### config.mk
export PLATFORM = asap7
export DESIGN_NAME = imem_loader
export DESIGN_NICKNAME = d
export VERILOG_FILES = /design/src/rtl/imem_loader.sv
export SDC_FILE = /design/constraint.sdc
export NUM_CORES = 1
export LEC_CHECK = 0
export BUFFER_PORTS_ARGS = -buffer_cell BUFx2_ASAP7_75t_R
export CAP_MARGIN = 0
export CORE_MARGIN = 1.2
export CORE_UTILIZATION = 29
export CORNER = WC
export CTS_BUF_LIST = BUFx16f_ASAP7_75t_R
export DETAILED_ROUTE_END_ITERATION = 7
export PLACE_DENSITY = 0.47
export SLEW_MARGIN = 0
export SYNTH_ARGS = -nofsm -noshare
export SYNTH_HDL_FRONTEND = slang
export SYNTH_SLANG_ARGS = --single-unit
### constraint.sdc
# times in ps, capacitances in fF
create_clock -name CLK -period 640 [get_ports CLK]
set_input_delay 128 -clock CLK [delete_from_list [all_inputs] [get_ports CLK]]
set_output_delay 128 -clock CLK [all_outputs]
set_load 2 [all_outputs]
### src/rtl/imem_loader.sv
// -----------------------------------------------------------------------------
// imem_loader
//   Instruction-memory responder for the 4-bit accumulator core. A program is
//   streamed in byte by byte over a valid/ready interface into a local
//   DEPTH-entry store. The core is held in reset until a complete program has
//   been loaded, then released automatically. Fetches are served
//   combinationally from the store.
//
//   Optional build macro: IMEM_HALT_DETECT_EN
//     When defined, a taken branch-to-self in RUN sets a sticky HALTED flag.
//     When undefined, HALTED is tied low and no detection logic is built.
//
// Ports
//   CLK         in   rising-edge clock shared with the core
//   RST         in   asynchronous active-high reset
//   LD_START    in   single-cycle pulse, begins (or restarts) a program load
//   LD_VALID    in   host byte valid
//   LD_READY    out  a byte is accepted this cycle when LD_VALID is high
//   LD_DATA     in   instruction byte
//   LD_LAST     in   marks the final byte of the program
//   PC          in   core fetch address
//   INSTR       out  instruction at PC (8'h00 outside the loaded program)
//   CORE_RSTN   out  registered active-low reset to the core
//   LOADED_CNT  out  number of valid instructions stored
//   BUSY        out  high while loading
//   HALTED      out  sticky branch-to-self detect (optional feature)
// -----------------------------------------------------------------------------
module imem_loader #(
    parameter int unsigned PC_W    = 7,
    parameter int unsigned INSTR_W = 8,
    parameter int unsigned DEPTH   = 128,
    parameter int unsigned CNT_W   = 8
) (
    input  logic               CLK,
    input  logic               RST,
    input  logic               LD_START,
    input  logic               LD_VALID,
    output logic               LD_READY,
    input  logic [INSTR_W-1:0] LD_DATA,
    input  logic               LD_LAST,
    input  logic [PC_W-1:0]    PC,
    output logic [INSTR_W-1:0] INSTR,
    output logic               CORE_RSTN,
    output logic [CNT_W-1:0]   LOADED_CNT,
    output logic               BUSY,
    output logic               HALTED
);

    typedef enum logic [1:0] {
        S_IDLE = 2'd0,
        S_LOAD = 2'd1,
        S_RUN  = 2'd2
    } state_t;

    state_t               r_state;
    state_t               w_next_state;
    logic [PC_W-1:0]      r_wptr;
    logic [CNT_W-1:0]     r_loaded_cnt;
    logic                 r_core_rstn;
    logic [INSTR_W-1:0]   r_mem [DEPTH];

    logic                 w_beat;
    logic                 w_wptr_at_end;
    logic [CNT_W-1:0]     w_wptr_inc;
    logic [CNT_W-1:0]     w_pc_ext;
    logic [INSTR_W-1:0]   w_instr;

    assign w_wptr_at_end = (r_wptr == PC_W'(DEPTH - 1));
    assign w_wptr_inc    = CNT_W'(r_wptr) + CNT_W'(1);
    assign w_beat        = LD_VALID && LD_READY;

    // Next-state and combinational handshake/status outputs.
    always_comb begin
        w_next_state = r_state;
        LD_READY     = 1'b0;
        BUSY         = 1'b0;
        case (r_state)
            S_IDLE: begin
                if (LD_START) w_next_state = S_LOAD;
            end
            S_LOAD: begin
                BUSY     = 1'b1;
                LD_READY = !LD_START;
                // A restart takes priority over completing the current load.
                if (LD_START)
                    w_next_state = S_LOAD;
                else if (LD_VALID && (LD_LAST || w_wptr_at_end))
                    w_next_state = S_RUN;
            end
            S_RUN: begin
                if (LD_START) w_next_state = S_LOAD;
            end
            default: w_next_state = S_IDLE;
        endcase
    end

    always_ff @(posedge CLK or posedge RST) begin
        if (RST) begin
            r_state      <= S_IDLE;
            r_wptr       <= '0;
            r_loaded_cnt <= '0;
            r_core_rstn  <= 1'b0;
        end else begin
            r_state     <= w_next_state;
            // Registered from next state so the core is released on the same
            // edge that enters RUN and held on the same edge that leaves it.
            r_core_rstn <= (w_next_state == S_RUN);
            if (LD_START) begin
                r_wptr       <= '0;
                r_loaded_cnt <= '0;
            end else if (w_beat) begin
                r_loaded_cnt <= w_wptr_inc;
                // The last slot ends the load; hold the pointer rather than wrap.
                if (!w_wptr_at_end) r_wptr <= r_wptr + PC_W'(1);
            end
        end
    end

    // Store is not reset; only slots below LOADED_CNT are ever visible.
    always_ff @(posedge CLK) begin
        if (w_beat) r_mem[r_wptr] <= LD_DATA;
    end

    assign w_pc_ext = CNT_W'(PC);
    assign w_instr  = ((r_state == S_RUN) && (w_pc_ext < r_loaded_cnt)) ? r_mem[PC] : '0;
    assign INSTR      = w_instr;
    assign CORE_RSTN  = r_core_rstn;
    assign LOADED_CNT = r_loaded_cnt;

`ifdef IMEM_HALT_DETECT_EN
    logic [PC_W-1:0] r_prev_pc;
    logic            r_halted;
    logic            w_self_branch;

    // Branch opcode whose target is its own address, with PC not advancing.
    assign w_self_branch = (r_state == S_RUN) && w_instr[INSTR_W-1] &&
                           (w_instr[PC_W-1:0] == PC) && (PC == r_prev_pc);

    always_ff @(posedge CLK or posedge RST) begin
        if (RST) begin
            r_prev_pc <= '0;
            r_halted  <= 1'b0;
        end else begin
            r_prev_pc <= PC;
            if (LD_START)
                r_halted <= 1'b0;
            else if (w_self_branch)
                r_halted <= 1'b1;
        end
    end

    assign HALTED = r_halted;
`else
    assign HALTED = 1'b0;
`endif

endmodule

==> out/summary.txt, run 1 <==
synthesized instance count: 5,643
TritonCTS Buffers: 60
Area contributors post-synth: DFFHQNx1, AO21x1, NOR2x1, NAND2x1, OA211x2
FF-to-FF Start: r_state[0]
H-tree depth: 2
achievable clock frequency: 1310 MHz
min cycle time layout: 765 ps
post-route ant nets: 0
pin count of the biggest net entering global routing: 49
global-route wire length before repair: 27,800 um
DRT Pass-1 Iters: 4
clk buf depth: 3
layout net count: 5,646
crit path DAT: 637 ps
hold-critical path depth: 2
Final Cell Area: 762 sq um
RSZ-0062 raised after global routing: true
final worst setup slack: -125 ps
CP Launch Type: input port
Routed WL per cell: 3.29 um
io pins: 40
DP Worst Slack: -169 ps
peak supply drop: 2620 uV
share of cells above drive strength 1: 0.237
crit-path cells: BUFx16f > BUFx12f > BUFx12f > BUFx12f > NAND2x1 > OA211x2 > OR5x1 > AO21x1 > AO31x2 > AO32x1 > BUFx3
cell depth of the worst flop-to-flop path: 8
setup violators final: 8
Ys Warns: 1
fin. max-slew vios: 0
reg2reg end: r_mem[79][7]
Slew HR: 0.266
DR vias: 49,200
gpl congestion: 0.580
Starting Density: 0.292
dominant synthesized flop cell: DFFHQNx1
endpoints failing hold: 0
PD cells: 3930 nW/um^2
status: finished with violations
total power: 2.99 mW
Simple-Gate Fraction of Synth Area: 0.244
syn avg cell area: 0.126 sq um
hold endpoint: r_wptr[2]
number of global-route vias before repair: 41,200
Skew-Pair Late Insertion Delay: 130 ps
drt total wl: 20,200 um
DRT M2 WL: 8820 um
total track usage: 0.0853
IO Port Bufs: 38
grt total ovfl: 0
kind of end point of the critical path: primary output
cell leakage power: 9770 nW
hold wc startpoint: LD_VALID
CTS Hold Bufs: 0
Worst Hold Class: in -> reg
Std-Cell Rows: 182
Starting DRT DRC Count: 1,165
Period Utilization, post-route: 1.19
M4 wire length: 1170 um
Residual DRC: 0
Most common cell on crit path: BUFx12f
CP max stage delay: 95 ps
Worst Path Max Fanout: 6
Die Wd: 51.9 um
post-placement cell area: 720 sq um
DP HPWL: 13,100 um
fraction of registers with async set/reset: 0.0163
worst path required time: 512 ps
Adder-Cell Fraction of Synth Area: 0.000370
post-synth cell types: 44
crit path kind: in -> out
Setup Skew: 14.1 ps
largest family of logic cells by synthesized area: simple AND/OR/NAND/NOR gates
top-area cell type share of the netlist area: 0.420
area leader, netlist: DFFHQNx1
Worst path slowest cell: OR5x1
Worst-path clk slew: 24 ps
clock sinks: 1,041
XOR/XNOR share of the synthesized area: 0.00113
post-synthesis compound-gate area fraction: 0.238
CTS tree: done
M3 wire length: 9900 um
setup tns final: -946 ps
die area: 2690 sq um
violations in the final reports: setup timing
clock root buffer: BUFx16f
Area Growth Syn to Fin: 7.33%
CORE AREA: 2430 sq um
#FFs+latches synth: 1,041
Cell Area, Synth: 710 sq um
sequential area share after synthesis: 0.430
Diodes inserted: 0
vias per inst: 8.03
Die Ht: 51.9 um
flop2flop setup slack: 41 ps
Worst-Margin Slew: 235 ps
Max Cap Viol: 0
-- final cells by class --
type                    instances  area, sq um
multi-input cells            3634          345
inverters                     426         19.2
well taps                     456         13.3
tie cells                      18        0.787
repair inverters                2        0.335
clock buffers                  65         20.8
repair buffers                443         54.5
flip-flops and latches       1041          305
fillers                     10900         1670
clock inverters                43         3.41
-- metrics by stage --
step | cells | utilization | hold WS, ps
2_1_floorplan | 5659 | - | 79.2
3_3_place_gp | 5960 | 0.296 | 81.3
3_5_place_dp | 5960 | 0.296 | 81.9
4_1_cts | 6107 | 0.312 | 18.3
5_1_grt | 6128 | 0.314 | 22.3
6_report | 6128 | 0.314 | 39.7
-- sequential cells by signal, indices dropped and copies added (netlist names) --
name	count
r_mem	1024
LOADED_CNT	8
r_wptr	7
CORE_RSTN	1
r_state	1
-- cell usage in the layout, fill, tap and decap left out, drive strengths merged, types with 7 or more instances in the layout --
cell       count
AOI21         15
OR4           69
AO22          20
NAND2        727
OR3           45
OA211        395
AO21         936
BUF          508
AO32          12
OAI21         29
AND4           7
TIEHI         17
AO221         10
NOR2         768
OR5           25
AND2          77
INV          468
AND5           8
AO33          40
DFFASRHQN     17
OR2           28
DFFHQN      1024
OA21         200
AND3         192
-- worst max path at each step --
stage / endpoint / startpoint / cells after the start
final: INSTR[2] / PC[0] / 11
after global routing: INSTR[2] / PC[0] / 11
after CTS: INSTR[5] / PC[0] / 12
after detailed placement: INSTR[1] / PC[2] / 10
after global placement: INSTR[1] / PC[2] / 10
after floorplan: INSTR[3] / PC[2] / 9
-- synth_stat cells (5+ instances only) --
cell type,instances
DFFHQNx1,1024
AO21x1,936
NOR2x1,766
NAND2x1,723
BUFx2,440
INVx1,421
OA211x2,395
OA21x2,200
AND3x1,189
BUFx3,76
OR4x1,69
AND2x2,63
OR3x1,45
AO33x2,40
OAI21x1,29
OR2x2,28
OR5x1,25
BUFx6f,19
DFFASRHQNx1,17
AOI21x1,15
AO22x1,14
AND2x4,12
AO32x1,12
AO221x1,10
AND5x1,8
AND4x1,7
AO22x2,6
AO31x2,5
BUFx4f,5
INVx2,5
XNOR2x2,5
-- critical path, delay by kind of cell --
family | cells | cell delay (ps)
AO/OA/AOI/OAI | 4 | 216
buffers and inverters | 5 | 157
AND/OR/NAND/NOR | 2 | 106
-- routing by layer --
metal  global-route usage  vias up  share of wire
M1                      -    18700              -
M2                  0.211    28200           0.44
M3                  0.178     2028           0.49
M4                 0.0134      179          0.058
M5                0.00904        2          0.013
M6                      0        0        0.00020
M7                      0        -              0
-- power breakdown --
group / total, mW / internal (mW) / switching [mW]
sequential: 1.56 / 1.54 / 0.0158
combinational: 0.308 / 0.137 / 0.165
clock: 1.13 / 0.564 / 0.565
total: 2.99 / 2.24 / 0.746
-- timing repair --
action | CTS | global route
pin swaps | 49 | 46
gates resized for setup | 190 | 68
setup endpoints to repair | 8 | 8
cloned | 20 | 7
setup buffers | 19 | 18
-- logic make-up (layout without fill, tap and decap cells) --
group	count (synthesis)	count (layout)
compound gates	1680	1680
fa+ha+maj	2	2
flops	1041	1041
xor+xnor	5	5
buf+inv	968	979
simple gates	1945	1947
other cells	2	18
Note: power is estimated with default switching activity, not from simulation.
==> run 2, diff against run 1 <==
--- a/config.mk
+++ b/config.mk
@@ -12,7 +12,6 @@
 export CORNER = WC
 export CTS_BUF_LIST = BUFx16f_ASAP7_75t_R
 export DETAILED_ROUTE_END_ITERATION = 7
-export PLACE_DENSITY = 0.47
 export SLEW_MARGIN = 0
 export SYNTH_ARGS = -nofsm -noshare
 export SYNTH_HDL_FRONTEND = slang
==> constraint.sdc (replaced) <==
# times in ps, capacitances in fF
create_clock -name CLK -period 640 [get_ports CLK]
set_input_delay 128 -clock CLK [delete_from_list [all_inputs] [get_ports CLK]]
set_output_delay 128 -clock CLK [all_outputs]
set_load 1 [all_outputs]
==> run 2 against run 1 <==
  * The run still ends with setup timing unresolved
  * Worst hold slack improved by 4.0 ps
  * Largest cell class unchanged
  * Sequential power barely moved
  * Die area did not move
  * Via count up 0.15%
  * Register-to-register slack got worse by 28 ps
  * First-iteration DRC count up 11%
  * Largest power group unchanged
  * Sequential share of layout area increased by 0.58 points
  * Final cell count is 1.0% lower
  * Maximum frequency grew 0.39%
  * Global-route usage is 0.76 points lower
  * Utilization shrank 0.45 points
  * Non-clock buffer count down 61
==> out/summary.txt, run 2 (synthesis results as in run 1) <==
Most common cell on crit path: BUFx12f
min cycle time layout: 762 ps
clk buf depth: 3
post-route ant nets: 0
setup violators final: 8
CTS tree: done
violations in the final reports: setup timing
peak supply drop: 2320 uV
Slew HR: 0.155
most frequent cells in the layout: DFFHQNx1, AO21x1, NOR2x1
TritonCTS Buffers: 57
setup tns final: -845 ps
Starting DRT DRC Count: 1,289
FILL cells: 10,500
Worst-path clk slew: 23 ps
DRT Pass-1 Iters: 4
clock root buffer: BUFx16f
cell leakage power: 9510 nW
number of global-route vias before repair: 42,000
io pins: 40
FF-to-FF Start: r_state[0]
kind of end point of the critical path: primary output
Residual DRC: 0
crit path kind: in -> out
RSZ-0062 raised after global routing: true
global-route wire length before repair: 26,200 um
worst path required time: 512 ps
Worst Hold Class: in -> reg
Die Wd: 51.9 um
Starting Density: 0.292
Register Area: 305 sq um
Worst path slowest cell: OR4x1
max FFs per register: 1,024
Worst Path Max Fanout: 13
vias per inst: 8.12
Std-Cell Rows: 182
Diodes inserted: 0
Area Growth Syn to Fin: 5.80%
total track usage: 0.0777
Worst-Margin Slew: 270 ps
CP max stage delay: 79 ps
Setup Skew: 14.7 ps
Skew-Pair Late Insertion Delay: 127 ps
largest register by flop count: r_mem
hold wc startpoint: LD_VALID
reg2reg end: r_mem[82][4]
multi-input logic area: 345 sq um
endpoints failing hold: 0
DR vias: 49,300
clock sinks: 1,041
PD cells: 3910 nW/um^2
share of cells above drive strength 1: 0.228
hold endpoint: r_wptr[2]
CORE AREA: 2430 sq um
Period Utilization, post-route: 1.19
Max Cap Viol: 0
gpl congestion: 0.585
cell depth of the worst flop-to-flop path: 7
die area: 2690 sq um
flop2flop setup slack: 12 ps
crit-path cells: BUFx12f > BUFx12f > INVx8 > AND2x6 > BUFx3 > OA211x2 > OR4x1 > OA21x2 > AO32x1 > AO22x2 > BUFx2
status: finished with violations
commonest non-fill, non-tap cell in the layout: DFFHQNx1
Die Ht: 51.9 um
hold-critical path depth: 2
drt total wl: 18,300 um
fin. max-slew vios: 0
H-tree depth: 2
CP Launch Type: input port
Routed WL per cell: 3.01 um
final worst setup slack: -122 ps
layout net count: 5,583
fin util: 0.309
achievable clock frequency: 1310 MHz
DP HPWL: 12,100 um
grt total ovfl: 0
crit path DAT: 634 ps
total power: 2.93 mW
IO Port Bufs: 38
pin count of the biggest net entering global routing: 60
-- run 2: layout make-up --
class                           instances  share of cell area
Clock buffer                           63              0.0269
Clock inverter                         43             0.00371
Inverter                              426              0.0253
Multi-Input combinational cell       3635               0.459
Sequential cell                      1041               0.406
Tap cell                              456              0.0177
Tie cell                               18             0.00105
Timing Repair Buffer                  382              0.0597
Timing Repair inverter                  2            0.000621
-- run 2: critical path, delay by kind of cell --
| kind | cells | cell delay [ps] |
|---|---|---|
| AND/OR/NAND/NOR | 2 | 126 |
| AO/OA/AOI/OAI | 4 | 212 |
| buffers and inverters | 5 | 146 |
-- run 2: how the worst max path moves through the flow --
stage | to | start | slack (ps)
2_1_floorplan | INSTR[3] | PC[2] | 6
6_report | INSTR[7] | PC[1] | -122
3_5_place_dp | INSTR[4] | PC[2] | -156
3_3_place_gp | INSTR[4] | PC[2] | -157
5_1_grt | INSTR[2] | PC[1] | -117
4_1_cts | INSTR[4] | PC[1] | -109
-- run 2: per-stage QoR --
| stage | setup WS [ps] | hold slack [ps] | std cells | instance area, sq um |
|---|---|---|---|---|
| floorplan | 6.37 | 79.2 | 5659 | 711 |
| global placement | -157 | 81.0 | 5934 | 717 |
| detailed placement | -156 | 82.2 | 5934 | 717 |
| CTS | -109 | 27.0 | 6062 | 749 |
| global route | -117 | 33.4 | 6066 | 751 |
| finish | -122 | 43.7 | 6066 | 751 |
-- run 2: metal layers --
layer	routed length [um]	share of wire	track usage	vias to the layer above
M7	0	0	0	-
M5	300	0.016	0.0101	2
M2	7370	0.40	0.189	27800
M4	1650	0.091	0.0151	195
M3	8930	0.49	0.161	2600
M6	4	0.00022	0	0
M1	-	-	-	18600
-- run 2: repair_timing --
| item | 4_1_cts | 5_1_grt |
|---|---|---|
| pin swaps | 14 | 12 |
| setup buffers | 11 | 4 |
| gates cloned | 11 | 0 |
| hold buffers | 0 | 0 |
| setup endpoints to repair | 8 | 16 |
| resized for setup | 147 | 34 |
-- run 2: where the power goes --
part | internal [mW] | switching, mW | leakage, nW
registers | 1.54 | 0.0156 | 3340
logic | 0.127 | 0.155 | 5690
clock network | 0.544 | 0.547 | 483
==> run 3, diff against run 2 <==
==> constraint.sdc (replaced) <==
# times in ps, capacitances in fF
create_clock -name CLK -period 880 [get_ports CLK]
set_input_delay 176 -clock CLK [delete_from_list [all_inputs] [get_ports CLK]]
set_output_delay 176 -clock CLK [all_outputs]
set_load 1 [all_outputs]
==> run 3 against run 2 <==
  * The run still ends with setup timing unresolved
  * Combinational power shrank 32%
  * Non-clock buffer count shrank 155
  * Critical path depth shrank 2
  * Total power shrank 28%
  * Sequential share of layout area grew 1.1 points
  * Critical path type unchanged
  * Largest cell class unchanged
  * Largest power group unchanged
  * Highest routed layer is now M7
==> out/summary.txt, run 3 (synthesis results as in run 1) <==
status: finished with violations
violations in the final reports: setup timing
setup violators final: 8
Residual DRC: 0
Area Growth Syn to Fin: 3.00%
power share of the combinational group: 0.092
Max Cap Viol: 0
Slew HR: 0.131
grt total ovfl: 0
min cycle time layout: 907 ps
crit path DAT: 731 ps
total track usage: 0.0743
Starting DRT DRC Count: 1,087
Switch Pwr: 0.515 mW
crit path kind: in -> out
pin count of the biggest net entering global routing: 66
Worst Path Max Fanout: 25
hold-critical path depth: 1
clock network fraction of total power: 0.376
post-placement cell area: 704 sq um
Starting Density: 0.292
clk buf depth: 3
reg2reg end: r_mem[49][0]
achievable clock frequency: 1100 MHz
die area: 2690 sq um
clock sinks: 1,041
IO Port Bufs: 38
FILL cells: 10,600
Final Cell Area: 731 sq um
Worst-path clk slew: 24 ps
Die Ht: 51.9 um
post-route ant nets: 0
number of global-route vias before repair: 41,400
CP Launch Type: input port
CTS Hold Bufs: 0
max FFs per register: 1,024
DRT Pass-1 Iters: 4
vias per inst: 8.22
layout net count: 5,424
DR vias: 48,600
io pins: 40
Worst-Margin Slew: 278 ps
multi-input logic area: 344 sq um
cell leakage power: 9000 nW
peak supply drop: 1840 uV
drt total wl: 17,600 um
P_int: 1.60 mW
hold wc startpoint: r_mem[14][2]
commonest non-fill, non-tap cell in the layout: DFFHQNx1
Register Area: 305 sq um
endpoints failing hold: 0
fin. max-slew vios: 0
TritonCTS Buffers: 58
gpl congestion: 0.590
flop2flop setup slack: 203 ps
Routed WL per cell: 2.97 um
H-tree depth: 2
global-route wire length before repair: 25,300 um
PD cells: 2910 nW/um^2
RSZ-0062 raised after global routing: true
DP Worst Slack: -3.20 ps
Period Utilization, post-route: 1.03
total power: 2.13 mW
Switching Share: 0.243
FF-to-FF Start: r_wptr[0]
cell depth of the worst flop-to-flop path: 6
Setup Skew: 13.8 ps
worst path required time: 704 ps
Std-Cell Rows: 182
clock root buffer: BUFx16f
DP HPWL: 11,500 um
Worst Hold Class: reg -> reg
CORE AREA: 2430 sq um
hold endpoint: r_mem[14][2]
CTS tree: done
Die Wd: 51.9 um
largest register by flop count: r_mem
Diodes inserted: 0
final worst setup slack: -27.4 ps
kind of end point of the critical path: primary output
fin util: 0.301
Seq pwr share: 0.533
most frequent cells in the layout: DFFHQNx1, AO21x1, NOR2x1
Skew-Pair Late Insertion Delay: 125 ps
share of cells above drive strength 1: 0.204
-- run 3: cell count changes in the layout (fill, tap and decap cells not counted), sizes merged --
| cell | before | now |
|---|---|---|
| AND2 | 78 | 75 |
| BUF | 445 | 291 |
| CKINVDC | 1 | 0 |
| INV | 470 | 472 |
-- run 3: final cells by class --
| cell class | count | area share |
|---|---|---|
| clock buffer | 64 | 0.0281 |
| clock inverter | 46 | 0.00383 |
| inverter | 426 | 0.0257 |
| multi-input combinational | 3632 | 0.470 |
| sequential | 1041 | 0.417 |
| tap | 456 | 0.0182 |
| tie | 18 | 0.00108 |
| timing repair buffer | 227 | 0.0357 |
-- run 3: worst max-delay path, stage by stage --
cell     delay, ps
BUFx8           33
BUFx12f         35
NOR2x2          67
OA211x2         76
OR5x1           73
AO21x1          54
AO32x1          65
AO22x2          49
BUFx2           33
-- run 3: worst max path at each step --
stage	start	to	slack, ps	depth (start not counted)
global route	PC[0]	INSTR[4]	-28	10
finish	PC[0]	INSTR[3]	-27	9
global placement	PC[2]	INSTR[0]	-1	10
CTS	PC[2]	INSTR[0]	-2	10
floorplan	PC[2]	INSTR[3]	150	9
detailed placement	PC[2]	INSTR[0]	-3	10
-- run 3: power by group through the flow --
stage | Sequential (mW) | Combinational (mW) | Clock [mW]
3_3_place_gp | 1.17 | 0.189 | 0
6_report | 1.13 | 0.195 | 0.799
5_1_grt | 1.13 | 0.202 | 0.836
2_1_floorplan | 1.17 | 0.153 | 0
3_5_place_dp | 1.17 | 0.189 | 0
4_1_cts | 1.13 | 0.189 | 0.803
-- run 3: timing repair --
item,in CTS,in global routing
pin swaps,0,9
cloned,0,7
endpoints found under the setup margin,4,8
setup buffers,0,8
gates resized for setup,1,59
-- run 3: layer usage --
| metal | share of wire | vias up | wire, um | global-route usage |
|---|---|---|---|---|
| M1 | - | 18300 | - | - |
| M5 | 0.020 | 6 | 347 | 0.0119 |
| M7 | 0.0014 | - | 24 | 0.000794 |
| M4 | 0.095 | 224 | 1670 | 0.0149 |
| M3 | 0.47 | 2713 | 8340 | 0.150 |
| M2 | 0.41 | 27400 | 7180 | 0.184 |
| M6 | 0.000057 | 6 | 1 | 0.0000227 |
-- run 3: per-stage QoR --
stage / cells / TNS (ps) / hold WS [ps]
global placement: 5785 / -1.76 / 81.3
global route: 5910 / -160 / 82.3
floorplan: 5659 / 0 / 79.2
detailed placement: 5785 / -4.50 / 82.8
CTS: 5895 / -3.43 / 77.1
finish: 5910 / -116 / 83.6
